==> src/rtl/ofdm_rx_frame_sequencer.sv <==
// Receive-side frame sequencer: arms frame detection, walks a packet through
// LTS / SIGNAL / DATA by counting valid samples, then re-arms after a guard gap.
module ofdm_rx_frame_sequencer #(
   parameter int unsigned SYM_LEN     = 80,
   parameter int unsigned LTS_LEN     = 160,
   parameter int unsigned SIG_TIMEOUT = 256,
   parameter int unsigned GUARD_CYC   = 16
) (
   input  logic       Clk,
   input  logic       Rst,
   input  logic       SampleValid,
   input  logic       FrameFinded,
   input  logic       SignalValid,
   input  logic       SignalParityOk,
   input  logic [7:0] SymbolCount,
   output logic       FrameDetectionEnable,
   output logic       DataBufferOutputEnable,
   output logic [1:0] Phase,
   output logic       SymbolStart,
   output logic [7:0] SymbolIndex,
   output logic       FrameDone,
   output logic       FrameAbort
);

   localparam int unsigned SCNT_W = $clog2((LTS_LEN > SYM_LEN) ? LTS_LEN : SYM_LEN);
   localparam int unsigned CCNT_W = $clog2((SIG_TIMEOUT > GUARD_CYC) ? SIG_TIMEOUT : GUARD_CYC);

   localparam logic [2:0] IDLE     = 3'd0;
   localparam logic [2:0] SEARCH   = 3'd1;
   localparam logic [2:0] LTS      = 3'd2;
   localparam logic [2:0] SIGNAL   = 3'd3;
   localparam logic [2:0] WAIT_SIG = 3'd4;
   localparam logic [2:0] DATA     = 3'd5;
   localparam logic [2:0] GUARD    = 3'd6;

   logic [2:0]        state, state_nx;
   logic [SCNT_W-1:0] scnt, scnt_nx;
   logic [CCNT_W-1:0] ccnt, ccnt_nx;
   logic [7:0]        remaining, remaining_nx;
   logic [7:0]        idx_nx;
   logic              start_nx, done_nx, abort_nx;
   logic              fde_nx, dboe_nx;
   logic [1:0]        phase_nx;

   // Next-state, counter and next-output logic; outputs follow the next state.
   always_comb begin
      state_nx     = state;
      scnt_nx      = scnt;
      ccnt_nx      = ccnt;
      remaining_nx = remaining;
      idx_nx       = SymbolIndex;
      start_nx     = 1'b0;
      done_nx      = 1'b0;
      abort_nx     = 1'b0;
      case (state)
         IDLE: state_nx = SEARCH;
         SEARCH: begin
            if (FrameFinded) begin
               state_nx = LTS;
               scnt_nx  = '0;
            end
         end
         LTS: begin
            if (SampleValid) begin
               if (scnt == SCNT_W'(LTS_LEN - 1)) begin
                  state_nx = SIGNAL;
                  scnt_nx  = '0;
               end else begin
                  scnt_nx = scnt + 1'b1;
               end
            end
         end
         SIGNAL: begin
            if (SampleValid) begin
               start_nx = (scnt == '0);
               if (scnt == SCNT_W'(SYM_LEN - 1)) begin
                  state_nx = WAIT_SIG;
                  scnt_nx  = '0;
                  ccnt_nx  = '0;
               end else begin
                  scnt_nx = scnt + 1'b1;
               end
            end
         end
         WAIT_SIG: begin
            // A decode arriving on the final timeout cycle still wins.
            if (SignalValid) begin
               if (SignalParityOk && (SymbolCount != 8'd0)) begin
                  state_nx     = DATA;
                  remaining_nx = SymbolCount;
                  idx_nx       = 8'd0;
                  scnt_nx      = '0;
               end else begin
                  state_nx = GUARD;
                  abort_nx = 1'b1;
                  ccnt_nx  = '0;
               end
            end else if (ccnt == CCNT_W'(SIG_TIMEOUT - 1)) begin
               state_nx = GUARD;
               abort_nx = 1'b1;
               ccnt_nx  = '0;
            end else begin
               ccnt_nx = ccnt + 1'b1;
            end
         end
         DATA: begin
            if (SampleValid) begin
               start_nx = (scnt == '0);
               if (scnt == SCNT_W'(SYM_LEN - 1)) begin
                  scnt_nx = '0;
                  if (remaining == 8'd1) begin
                     state_nx     = GUARD;
                     done_nx      = 1'b1;
                     idx_nx       = 8'd0;
                     remaining_nx = 8'd0;
                     ccnt_nx      = '0;
                  end else begin
                     idx_nx       = SymbolIndex + 8'd1;
                     remaining_nx = remaining - 8'd1;
                  end
               end else begin
                  scnt_nx = scnt + 1'b1;
               end
            end
         end
         GUARD: begin
            if (ccnt == CCNT_W'(GUARD_CYC - 1)) begin
               state_nx = SEARCH;
            end else begin
               ccnt_nx = ccnt + 1'b1;
            end
         end
         default: state_nx = IDLE;
      endcase

      fde_nx  = (state_nx == SEARCH);
      dboe_nx = (state_nx == LTS) || (state_nx == SIGNAL) || (state_nx == DATA);
      case (state_nx)
         LTS:     phase_nx = 2'd1;
         SIGNAL:  phase_nx = 2'd2;
         DATA:    phase_nx = 2'd3;
         default: phase_nx = 2'd0;
      endcase
   end

   // State, counters and registered outputs.
   always_ff @(posedge Clk or posedge Rst) begin
      if (Rst) begin
         state                  <= IDLE;
         scnt                   <= '0;
         ccnt                   <= '0;
         remaining              <= 8'd0;
         FrameDetectionEnable   <= 1'b0;
         DataBufferOutputEnable <= 1'b0;
         Phase                  <= 2'd0;
         SymbolStart            <= 1'b0;
         SymbolIndex            <= 8'd0;
         FrameDone              <= 1'b0;
         FrameAbort             <= 1'b0;
      end else begin
         state                  <= state_nx;
         scnt                   <= scnt_nx;
         ccnt                   <= ccnt_nx;
         remaining              <= remaining_nx;
         FrameDetectionEnable   <= fde_nx;
         DataBufferOutputEnable <= dboe_nx;
         Phase                  <= phase_nx;
         SymbolStart            <= start_nx;
         SymbolIndex            <= idx_nx;
         FrameDone              <= done_nx;
         FrameAbort             <= abort_nx;
      end
   end

endmodule

==> config.mk <==
export PLATFORM = ihp-sg13g2
export DESIGN_NAME = ofdm_rx_frame_sequencer
export DESIGN_NICKNAME = d
export VERILOG_FILES = /design/src/rtl/ofdm_rx_frame_sequencer.sv
export SDC_FILE = /design/constraint.sdc
export NUM_CORES = 1
export LEC_CHECK = 0
export BUFFER_PORTS_ARGS = -buffer_cell sg13g2_buf_2
export CORE_MARGIN = 20
export CORE_UTILIZATION = 59
export DETAILED_ROUTE_END_ITERATION = 12
export PLACE_DENSITY = 0.91
export SKIP_CTS_REPAIR_TIMING = 1
export SLEW_MARGIN = 5
export SYNTH_ARGS = -nofsm -noshare
export SYNTH_HDL_FRONTEND = slang
export SYNTH_SLANG_ARGS = --single-unit
==> constraint.sdc <==
create_clock -name Clk -period 3.5 [get_ports Clk]
set_input_delay 0.525 -clock Clk [delete_from_list [all_inputs] [get_ports Clk]]
set_output_delay 0.525 -clock Clk [all_outputs]
set_load 0.1 [all_outputs]
==> results, run 1 <==
- The aggregate routed wire length is 8220 um.
- The number of ports placed on the die boundary is 29.
- The Metal2 track utilization from global routing is 19.3%.
- In this run the tightest slew margin relative to its limit is 77.6%.
- The share of synthesized area occupied by flip-flops and latches is 45.0%.
- The final number of max-transition violations came to 0.
- The max-fanout violation count is 0.
- The shortest period the worst path allows is 1840 ps.
- The slew at the pin with the worst max-slew slack is 561 ps.
- The post-detailed-route DRC marker count is 0.
- The maximum fanout count along the critical path is 8.
- The number of sinks on the clock net is 42.
- Once detail routing completed, the nets flagged for antenna violations numbered 0.
- For the worst-skew pair, the clock arrives at the later sink with an insertion delay of 220 ps.
- Dividing the detail-routed wire length by the instance count gives 23.8 um.
- Global routing used 7.20% of the available tracks.
- The TritonCTS buffer count is 9.
- In this run the mean area of a mapped cell was 15.2 um^2.
- Counting distinct cell types in the post-synthesis netlist gives 31.
- The number of cells produced by synthesis is 301.
- After clock tree synthesis, the clock-pin slew on the worst setup and hold paths is 40 ps.
- The die span in x is 128 um.
- For this configuration, the core starts out at a cell density of 62.9%.
- For this run, the number of Yosys warnings is 1.
- In this run the number of H-tree levels came out at 3.
- The library cell used as clock root buffer is sg13g2_buf_4.
- The total number of tap cells is 0.
- The kind of cell adding the most delay to the critical path is buffers and inverters.
- The worst-path cell with the longest stage delay is sg13g2_nor4_1.
- The iteration-0 DRC count of the detailed router is 127.
- Power comes to 0.00120 W.
- STA classifies the critical path endpoint as a register.
- The TritonCTS clock tree is done.
- The required arrival time at the worst endpoint is 3610 ps.
- The clock skew after layout is 6.16 ps.
- Relative to the synthesized area, the layout overhead comes to 8.46%.
- Input and output buffers added on the ports amount to 28.
- The largest single stage delay on the critical path is 220 ps.
- The global route total overflow is 0.
- The detail-routed via count per cell is 6.77.
- The final setup violation count is 0.
- For this run, global-route usage on Metal3 was measured as 10.6%.
- Summed over all failing endpoints, the final setup total negative slack is 0 ps.
- The post-synth net total is 315.
- The last weighted congestion value of the routability-driven placer is 0.485.
- The clock passes through at most 2 buffers.
- In this run the core area contains 22 standard-cell rows.
- The die covers 16400 um^2.
- The number of global-route vias before repair is 2279.
- Static timing analysis puts the maximum clock frequency at 543 MHz.
- After layout, the worst setup slack is 1660 ps.
- STA classifies the critical path startpoint as an input pin.
- The arrival time at the worst endpoint is 1950 ps.
- The maximum number of pins on one net before global-route repair is 9.
- For this block, the via count after detailed routing is 2337.
- The number of antenna diodes in the final layout is 0.
- Timing analysis after detailed placement gives a worst setup slack of 1490 ps.
- The static leakage power is 167 nW.
- The synthesized netlist occupies a cell area of 4570 um^2.
- The number of antenna violations at the first check in global routing is 0.
- The final hold violation count is 0.
- The worst path uses 52.7% of the clock period.
- Walking the worst path, the cells encountered are buf_2, nor4_1, a21oi_1, a22oi_1, buf_1, buf_1, buf_1, a21o_1, a21o_1.
- The number of optimization iterations in the first detailed-route pass is 4.
- The number of buffers and inverters on the critical path is 4.
- The most heavily used metal layer in global routing is Metal2.
- Setup repair after global routing left no endpoint under its margin.
- IR analysis of the VDD net gives a maximum drop of 2380 uV.
- The area inside the core boundary is 7260 um^2.
- The floorplan die height is 128 um.
- The post-DP HPWL is 6300 um.
- The flow ran to the end, and the final reports show no timing, DRC or antenna violations.
- The post-route netlist has 12.2% of its cells at a drive strength greater than 1.
- The flop-to-flop setup slack is 1700 ps.
- The worst setup path is of the input pin to register kind.
- The global-route Metal4 utilization is 0%.
- The max-capacitance violation count is 0.
- The power density of the placed cells is 242 nW/um^2.
- The worst hold path class is register to register.
- The cell that appears most often on the critical path is sg13g2_buf_1.
- The first global-routing pass estimated 13500 um of wire.
- The final-stage net count is 355.
- In this run, synthesis produced a sequential element count of 42.
final timing paths:
check                          startpoint                      to  cells past startpoint
setup / recovery           SymbolCount[6]          SymbolIndex[7]                      9
hold / removal               remaining[5]            remaining[5]                      2
setup reg to reg                 state[2]          SymbolIndex[7]                      8
hold reg to reg              remaining[5]            remaining[5]                      2
max in group asynchronous             Rst  DataBufferOutputEnable                      5
min in group asynchronous             Rst            remaining[0]                      2
cell type report:
type / instances / area (um^2)
Fill cell: 367 / 2310
Timing Repair Buffer: 45 / 377
Clock inverter: 6 / 32.7
Clock buffer: 9 / 131
Multi-Input combinational cell: 223 / 2250
Sequential cell: 42 / 2060
Inverter: 20 / 109
worst reg2reg max path, delay by kind of cell (launching register included):
family | cells | stage delay (ps)
and+or+nand+nor | 3 | 680
buffers and inverters | 3 | 480
AOI/OAI and AO/OA | 2 | 290
DFF | 1 | 240
synthesized netlist by cell type:
library cell / instances / area share, %
sg13g2_nand3b_1: 3 / 0.83
sg13g2_a22oi_1: 12 / 2.8
sg13g2_nand4_1: 6 / 1.4
sg13g2_a221oi_1: 5 / 1.6
sg13g2_or2_1: 9 / 1.8
sg13g2_and3_1: 4 / 1.1
sg13g2_dfrbpq_1: 42 / 45
sg13g2_xnor2_1: 1 / 0.32
sg13g2_nor2b_1: 5 / 0.99
sg13g2_mux2_1: 2 / 0.79
sg13g2_and4_1: 4 / 1.3
sg13g2_o21ai_1: 29 / 5.8
sg13g2_nor2b_2: 1 / 0.28
sg13g2_nand2_2: 1 / 0.24
sg13g2_and2_1: 17 / 3.4
sg13g2_nor2_1: 20 / 3.2
sg13g2_nand3_1: 10 / 2.0
sg13g2_or4_1: 2 / 0.64
sg13g2_a21o_1: 23 / 6.4
sg13g2_nand2_1: 15 / 2.4
sg13g2_and4_2: 1 / 0.36
sg13g2_buf_8: 1 / 0.52
sg13g2_buf_4: 2 / 0.64
sg13g2_nand2b_1: 13 / 2.6
sg13g2_a21oi_1: 17 / 3.4
sg13g2_nor4_1: 14 / 3.3
sg13g2_buf_1: 9 / 1.4
sg13g2_buf_2: 4 / 0.79
sg13g2_nor4_2: 2 / 0.95
sg13g2_nor3_1: 7 / 1.4
sg13g2_inv_1: 20 / 2.4
layout by cell type, fill, tap and decap left out:
master           instances
sg13g2_buf_4             9
sg13g2_a21o_1           23
sg13g2_mux2_1            2
sg13g2_a21oi_1          17
sg13g2_buf_2            28
sg13g2_buf_1            17
sg13g2_xnor2_1           1
sg13g2_and2_1           17
sg13g2_inv_1            26
sg13g2_nand3_1          10
sg13g2_a22oi_1          12
sg13g2_and4_2            1
sg13g2_dfrbpq_1         42
sg13g2_or4_1             2
sg13g2_nor2b_1           5
sg13g2_or2_1             9
sg13g2_and4_1            4
sg13g2_nand2_2           1
sg13g2_nor4_2            2
sg13g2_nand2b_1         13
sg13g2_o21ai_1          29
sg13g2_and3_1            4
sg13g2_nand4_1           6
sg13g2_nor2_1           20
sg13g2_nor4_1           14
sg13g2_nand2_1          15
sg13g2_nor3_1            7
sg13g2_nor2b_2           1
sg13g2_a221oi_1          5
sg13g2_nand3b_1          3
cell families (layout without fill, tap and decap cells):
| group | count (synthesis) | after routing | share of synthesized area (%) |
|---|---|---|---|
| AOI/OAI and AO/OA | 86 | 86 | 20.0 |
| xor gates and xnor gates | 1 | 1 | 0.318 |
| and+or+nand+nor | 134 | 134 | 28.1 |
| DFF | 42 | 42 | 45.0 |
| buffers and inverters | 36 | 80 | 5.76 |
| muxes | 2 | 2 | 0.794 |
power breakdown:
group | internal (W) | switching (W)
Sequential | 0.000736 | 0.0000457
Combinational | 0.0000823 | 0.000126
Clock | 0.0000996 | 0.000109
Total | 0.000918 | 0.000280
flip-flops by register name, summed over array words and instances (netlist names):
register,cells
SymbolIndex,8
ccnt,8
remaining,8
scnt,8
state,3
Phase,2
DataBufferOutputEnable,1
FrameAbort,1
FrameDetectionEnable,1
FrameDone,1
SymbolStart,1
routing by layer:
layer   up-vias  routed length [um]
Metal1     1190                   -
Metal3       66                3460
Metal2     1081                4540
Metal5        -                   0
Metal4        0                 224
through the flow:
stage | instance area (um^2) | std cells | util, % | hold WS [ps]
6_report | 4960 | 345 | 68.2 | 306
2_1_floorplan | 4570 | 301 | - | 270
3_5_place_dp | 4790 | 330 | 66.0 | 294
4_1_cts | 4960 | 345 | 68.2 | 307
5_1_grt | 4960 | 345 | 68.2 | 335
3_3_place_gp | 4790 | 330 | 66.0 | 288
(Power assumes the default switching activity.)
==> inputs of run 2 (changes only) <==
Clock period 3.5 ns to 1.7 ns, I/O delays scaled along.
==> run 2 against run 1 <==
Net effect: global-route usage barely moved; clock power rose by 110%; sequential share of layout area fell by 0.15 points; clock-buffer cell count did not move; core utilization rose by 0.25 points; die area did not move; first-iteration DRC count fell by 26%; critical path type is now register to register; largest power group unchanged.
==> results, run 2 (synthesis gave the netlist of run 1 again) <==
- The flow ran to the end, and the final reports show no timing, DRC or antenna violations.
- Leaving out fill and tap cells, the most frequent cell in the layout is sg13g2_dfrbpq_1.
- The aggregate routed wire length was 8210 um (-0.15%).
- TritonCTS built the clock tree.
- The class of the most critical setup path is register to register.
- The Metal3 wire length is 3480 um (+0.69%).
- The clock transition at the registers of the reported paths was 50 ps (about the same).
- The capturing element type of the critical path is a register.
- The final routed wire length divided by cell count is 23.6 um (-0.72%).
- The final-stage net count is 357 (+0.56%).
- The number of optimization iterations in the first detailed-route pass was 4 (unchanged).
- The largest buffer count on any clock path is 2 (unchanged).
- The number of ports placed on the die boundary came to 29 (unchanged).
- The depth of the CTS H-tree is 3 (unchanged).
- Counting I/O delays and the setup requirement, the final critical path takes 1510 ps.
- The post-DP HPWL is 6250 um (-0.77%).
- The worst-case setup slack after placement came to 182 ps (-1310 ps).
- The total of buffers placed on input and output ports is 28 (unchanged).
- The max-capacitance violation count is 0 (unchanged).
- The floorplan die height was 128 um (unchanged).
- The final critical-path share of the clock period is 88.6%.
- The largest individual stage delay along the critical path comes from the cell sg13g2_dfrbpq_1.
- The wire length on Metal4 is 349 um (+56%).
- The sum of routed wire segments on Metal2 was 4370 um (-3.6%).
- The power spent charging and discharging nets is 0.000583 W (+110%).
- The power density of the placed cells is 497 nW/um^2 (+110%).
- The signal on the critical path passes through nor2b_1, nor2b_2, a22oi_1, buf_1, nor4_1, a21o_1.
- The kind of cell adding the most delay to the critical path is simple AND/OR/NAND/NOR gates.
- Relative to the synthesized area, the layout overhead comes to 8.86%.
- The final hold violation count was 0 (unchanged).
- The total number of tap cells is 0 (unchanged).
- The relative max-transition margin is 86.9% (+9.3 points).
- The number of global-route vias before repair is 2307 (+1.2%).
- The effective utilization at floorplan is 62.9% (unchanged).
- The diode insertion count for antenna repair came to 0 (unchanged).
- The final setup violation count is 0 (unchanged).
- The clock skew after layout is 8.71 ps (+2.55 ps).
- The power share of the combinational group is 17.2% (about the same).
- The post-detailed-route DRC marker count is 0 (unchanged).
- The aggregate negative setup slack came to 0 ps (unchanged).
- The clock share of power came to 17.8% (+0.4 points).
- The total die area is 16400 um^2 (unchanged).
- The required arrival time at the worst endpoint is 1810 ps (-1800 ps).
- The worst hold path class is input pin to register.
- The internal power is 0.00189 W (+110%).
- The maximum number of pins on one net before global-route repair came to 9 (unchanged).
- The final setup slack of the worst path is 194 ps (-1460 ps).
- The slew at the pin with the worst max-slew slack was 327 ps (-234 ps).
- The later-pin clock latency in the skew report is 230 ps (about the same).
- The TritonCTS buffer count is 9 (unchanged).
- The number of buffers and inverters on the critical path is 1 (-3).
- The global-route wire length before repair is 13400 um (-0.90%).
- The static leakage power was 165 nW (-1.2%).
- The row count is 22 (unchanged).
- Based on the critical path, the design can be clocked at up to 664 MHz.
- The final core utilization was 68.5% (+0.25 points).
- The delay of the slowest cell on the worst path was 250 ps (+30 ps).
- The global route total overflow is 0 (unchanged).
- The largest voltage drop on the vdd net is 4050 uV (+70%).
- The maximum fanout count along the critical path came to 8 (unchanged).
- The arrival time at the worst endpoint came to 1620 ps (-330 ps).
- The overall track demand over capacity in global routing is 7.17% (-0.032 points).
- The library cells used most frequently in the layout, excluding fill and tap cells, are sg13g2_dfrbpq_1, sg13g2_buf_2, sg13g2_o21ai_1.
- The detail-routed via count per cell is 6.65 (-1.8%).
- STA classifies the critical path startpoint as a register.
- The tree is rooted in a sg13g2_buf_4.
- The proportion of layout cells with a drive suffix above 1 is 12.7% (+0.51 points).
- The max-fanout violation count is 0 (unchanged).
- The iteration-0 DRC count of the detailed router is 94 (-26%).
- The part of the total power dissipated in sequential elements is 65.0% (-0.2 points).
- The area inside the core boundary was 7260 um^2 (unchanged).
- The fraction of power spent switching nets is 23.6% (+0.19 points).
- The final number of max-transition violations is 0 (unchanged).
- The number of antenna violations at the first check in global routing is 0 (unchanged).
- The die span in x is 128 um (unchanged).
- The total number of vias is 2309 (-1.2%).
- Setup repair after global routing left no endpoint under its margin.
- The number of sinks on the clock net came to 42 (unchanged).
- The last weighted congestion value of the routability-driven placer is 0.485 (about the same).
- The final antenna-violating net count is 0 (unchanged).
## run 2: cell count changes in the layout (fill, tap and decap cells not counted)
cell | previous run | this run
sg13g2_buf_2 | 28 | 30
## run 2: final cells by class
class | instances | area [um^2]
Multi-Input combinational cell | 223 | 2250
Sequential cell | 42 | 2060
Timing Repair Buffer | 47 | 396
Inverter | 20 | 109
Clock buffer | 9 | 131
Clock inverter | 6 | 32.7
Fill cell | 368 | 2290
## run 2: tightest hold or removal path, cell delays in order
cell and delay [ps]:
sg13g2_buf_2 80, sg13g2_inv_1 60, sg13g2_nor4_1 50
## run 2: power by group through the flow
stage	Clock [W]	Sequential [W]	Combinational, W
after floorplan	0	0.00167	0.000273
after global placement	0	0.00162	0.000410
after detailed placement	0	0.00163	0.000420
after CTS	0.000449	0.00161	0.000424
after global routing	0.000489	0.00162	0.000466
final	0.000440	0.00161	0.000424
## run 2: per-stage QoR
step / instances / hold WS (ps) / total power, W / instance area [um^2]
2_1_floorplan: 301 / 270 / 0.00194 / 4570
3_3_place_gp: 332 / 284 / 0.00203 / 4810
3_5_place_dp: 332 / 290 / 0.00205 / 4810
4_1_cts: 347 / 242 / 0.00248 / 4970
5_1_grt: 347 / 235 / 0.00258 / 4970
6_report: 347 / 246 / 0.00247 / 4970
## run 2: per-layer routing
metal / track usage [%] / part of all wire, % / vias to the layer above
Metal1: - / - / 1194
Metal2: 18.7 / 53 / 1041
Metal3: 11.0 / 42 / 74
Metal4: 0 / 4.3 / 0
Metal5: 0 / 0 / -
## run 2: worst paths after layout
check	startpoint	endpoint	slack [ps]	cells past startpoint
setup reg to reg	state[2]	SymbolIndex[6]	190	6
hold / removal	SampleValid	FrameDone	250	3
min in group asynchronous	Rst	scnt[3]	340	2
setup / recovery	state[2]	SymbolIndex[6]	190	6
max in group asynchronous	Rst	SymbolIndex[0]	890	4
hold reg to reg	remaining[7]	remaining[7]	290	2
==> inputs of run 3 (changes only) <==
Settings changed: RECOVER_POWER set to 25.
==> run 3 against run 2 <==
Net effect: global-route usage unchanged; clock power about the same; largest cell class unchanged; register-to-register slack hardly changed; combinational power barely moved; worst hold slack better by 6.6 ps; critical path type unchanged; via count down 0.35%; die area unchanged; core utilization barely moved; worst setup slack gained 2.1 ps; critical path depth stayed put; non-clock buffer count unchanged; sequential share of layout area about the same.
==> results, run 3 (synthesis gave the netlist of run 1 again) <==
- The final number of max-transition violations is 0 (unchanged).
- The final critical-path share of the clock period was 88.4% (-0.12 points).
- The final hold violation count came to 0 (unchanged).
- The number of ports placed on the die boundary came to 29 (unchanged).
- The post-detailed-route DRC marker count is 0 (unchanged).
- The diode insertion count for antenna repair came to 0 (unchanged).
- The TritonCTS buffer count was 9 (unchanged).
- The arrival time at the worst endpoint is 1610 ps (about the same).
- The number of optimization iterations in the first detailed-route pass is 4 (unchanged).
- The clock skew after layout was 8.55 ps (-0.156 ps).
- The required arrival time at the worst endpoint is 1810 ps (about the same).
- The fraction of power spent switching nets is 23.5% (-0.067 points).
- The area inside the core boundary is 7260 um^2 (unchanged).
- The later-pin clock latency in the skew report is 230 ps (about the same).
- The maximum number of pins on one net before global-route repair is 9 (unchanged).
- The post-DP HPWL is 6250 um (unchanged).
- The power spent charging and discharging nets was 0.000581 W (-0.38%).
- The iteration-0 DRC count of the detailed router is 82 (-13%).
- The total die area is 16400 um^2 (unchanged).
- The proportion of layout cells with a drive suffix above 1 was 12.4% (-0.29 points).
- The internal power is 0.00189 W (about the same).
- The power share of the combinational group is 17.2% (about the same).
- The total of buffers placed on input and output ports is 28 (unchanged).
- The filler-free cell count of the finished design is 347 (unchanged).
- The worst hold path belongs to the class input pin to register.
- The maximum fanout count along the critical path is 8 (unchanged).
- The setup path with the least slack is of type register to register.
- The final antenna-violating net count is 0 (unchanged).
- The flow ran to the end, and the final reports show no timing, DRC or antenna violations.
- STA classifies the critical path startpoint as a register.
- The number of antenna violations at the first check in global routing came to 0 (unchanged).
- The library cell used as clock root buffer is sg13g2_buf_4.
- The overall track demand over capacity in global routing came to 7.17% (unchanged).
- The worst setup path is captured at a register.
- The sum of routed wire segments on Metal2 is 4290 um (-2.0%).
- The library cells used most frequently in the layout, excluding fill and tap cells, are sg13g2_dfrbpq_1, sg13g2_o21ai_1, sg13g2_buf_2.
- The slew at the pin with the worst max-slew slack is 327 ps (+0.0229 ps).
- The Metal3 wire length is 3540 um (+1.7%).
- The die span in x was 128 um (unchanged).
- The power density of the placed cells came to 497 nW/um^2 (about the same).
- The global route total overflow came to 0 (unchanged).
- The largest buffer count on any clock path is 2 (unchanged).
- The global-route wire length before repair came to 13400 um (unchanged).
- The maximum achievable frequency is 665 MHz (+0.14%).
- The total number of vias is 2301 (-0.35%).
- The row count came to 22 (unchanged).
- The clock share of power is 17.7% (about the same).
- The final setup violation count came to 0 (unchanged).
- The depth of the CTS H-tree is 3 (unchanged).
- The total number of tap cells is 0 (unchanged).
- The max-fanout violation count is 0 (unchanged).
- The total placed cells including tap cells was 332 (unchanged).
- The last weighted congestion value of the routability-driven placer came to 0.485 (unchanged).
- The library cell used most frequently in the layout, excluding fill and tap cells, is sg13g2_dfrbpq_1.
- The aggregate negative setup slack is 0 ps (unchanged).
- The final routed wire length divided by cell count was 23.7 um (+0.15%).
- The max-capacitance violation count is 0 (unchanged).
- The shortest period the worst path allows is 1500 ps (-2.11 ps).
- The number of sinks on the clock net was 42 (unchanged).
- The number of global-route vias before repair is 2307 (unchanged).
- The largest voltage drop on the vdd net is 4060 uV (+0.24%).
- The part of the total power dissipated in sequential elements came to 65.1% (about the same).
- The TritonCTS clock tree is done.
- The wire length on Metal4 came to 391 um (+12%).
- The clock transition at the registers of the reported paths came to 50 ps (about the same).
- The static leakage power is 165 nW (about the same).
- The detail-routed via count per cell is 6.63 (-0.35%).
- The effective utilization at floorplan is 62.9% (unchanged).
- The area added between synthesis and finish was 8.82% (about the same).
- Setup repair after global routing left no endpoint under its margin.
- The relative max-transition margin is 86.9% (about the same).
- The aggregate routed wire length is 8220 um (+0.15%).
- The final-stage net count was 357 (unchanged).
- The floorplan die height came to 128 um (unchanged).
run 3: power groups by stage:
stage	Combinational, W	Sequential, W	Clock [W]
6_report	0.000425	0.00161	0.000437
3_3_place_gp	0.000410	0.00162	0
5_1_grt	0.000466	0.00162	0.000489
2_1_floorplan	0.000273	0.00167	0
4_1_cts	0.000424	0.00161	0.000449
3_5_place_dp	0.000420	0.00163	0
run 3: final timing paths:
check / start / to / slack [ps] / cells after the start
max: state[2] / SymbolIndex[6] / 200 / 6
min in group asynchronous: Rst / scnt[3] / 350 / 2
min: SampleValid / FrameDone / 250 / 3
max reg2reg: state[2] / SymbolIndex[6] / 200 / 6
min reg2reg: remaining[7] / remaining[7] / 290 / 2
max in group asynchronous: Rst / SymbolIndex[0] / 820 / 4
run 3: final cells by class:
| type | count | area [um^2] |
|---|---|---|
| Fill cell | 369 | 2290 |
| Multi-Input combinational cell | 223 | 2250 |
| Sequential cell | 42 | 2060 |
| Timing Repair Buffer | 47 | 394 |
| Clock buffer | 9 | 131 |
| Inverter | 20 | 109 |
| Clock inverter | 6 | 32.7 |
run 3: routing by layer:
metal	track usage [%]	vias up	part of all wire (%)
Metal1	-	1195	-
Metal2	18.7	1033	52
Metal3	11.0	73	43
Metal4	0	0	4.8
Metal5	0	-	0
run 3: through the flow:
stage | util, % | setup WS [ps] | total power, W | hold WS (ps) | cell area [um^2]
after CTS | 68.5 | 183 | 0.00248 | 242 | 4970
final | 68.4 | 197 | 0.00247 | 252 | 4970
after global routing | 68.4 | 89.0 | 0.00258 | 235 | 4970
after global placement | 66.2 | 277 | 0.00203 | 284 | 4810
after detailed placement | 66.2 | 182 | 0.00205 | 290 | 4810
after floorplan | - | 352 | 0.00194 | 270 | 4570
run 3: worst max-delay path, stage by stage (launching register included):
cell             delay (ps)
sg13g2_dfrbpq_1         250
sg13g2_nor2b_1          220
sg13g2_nor2b_2          230
sg13g2_a22oi_1          190
sg13g2_buf_1            170
sg13g2_nor4_1           210
sg13g2_a21o_1           120
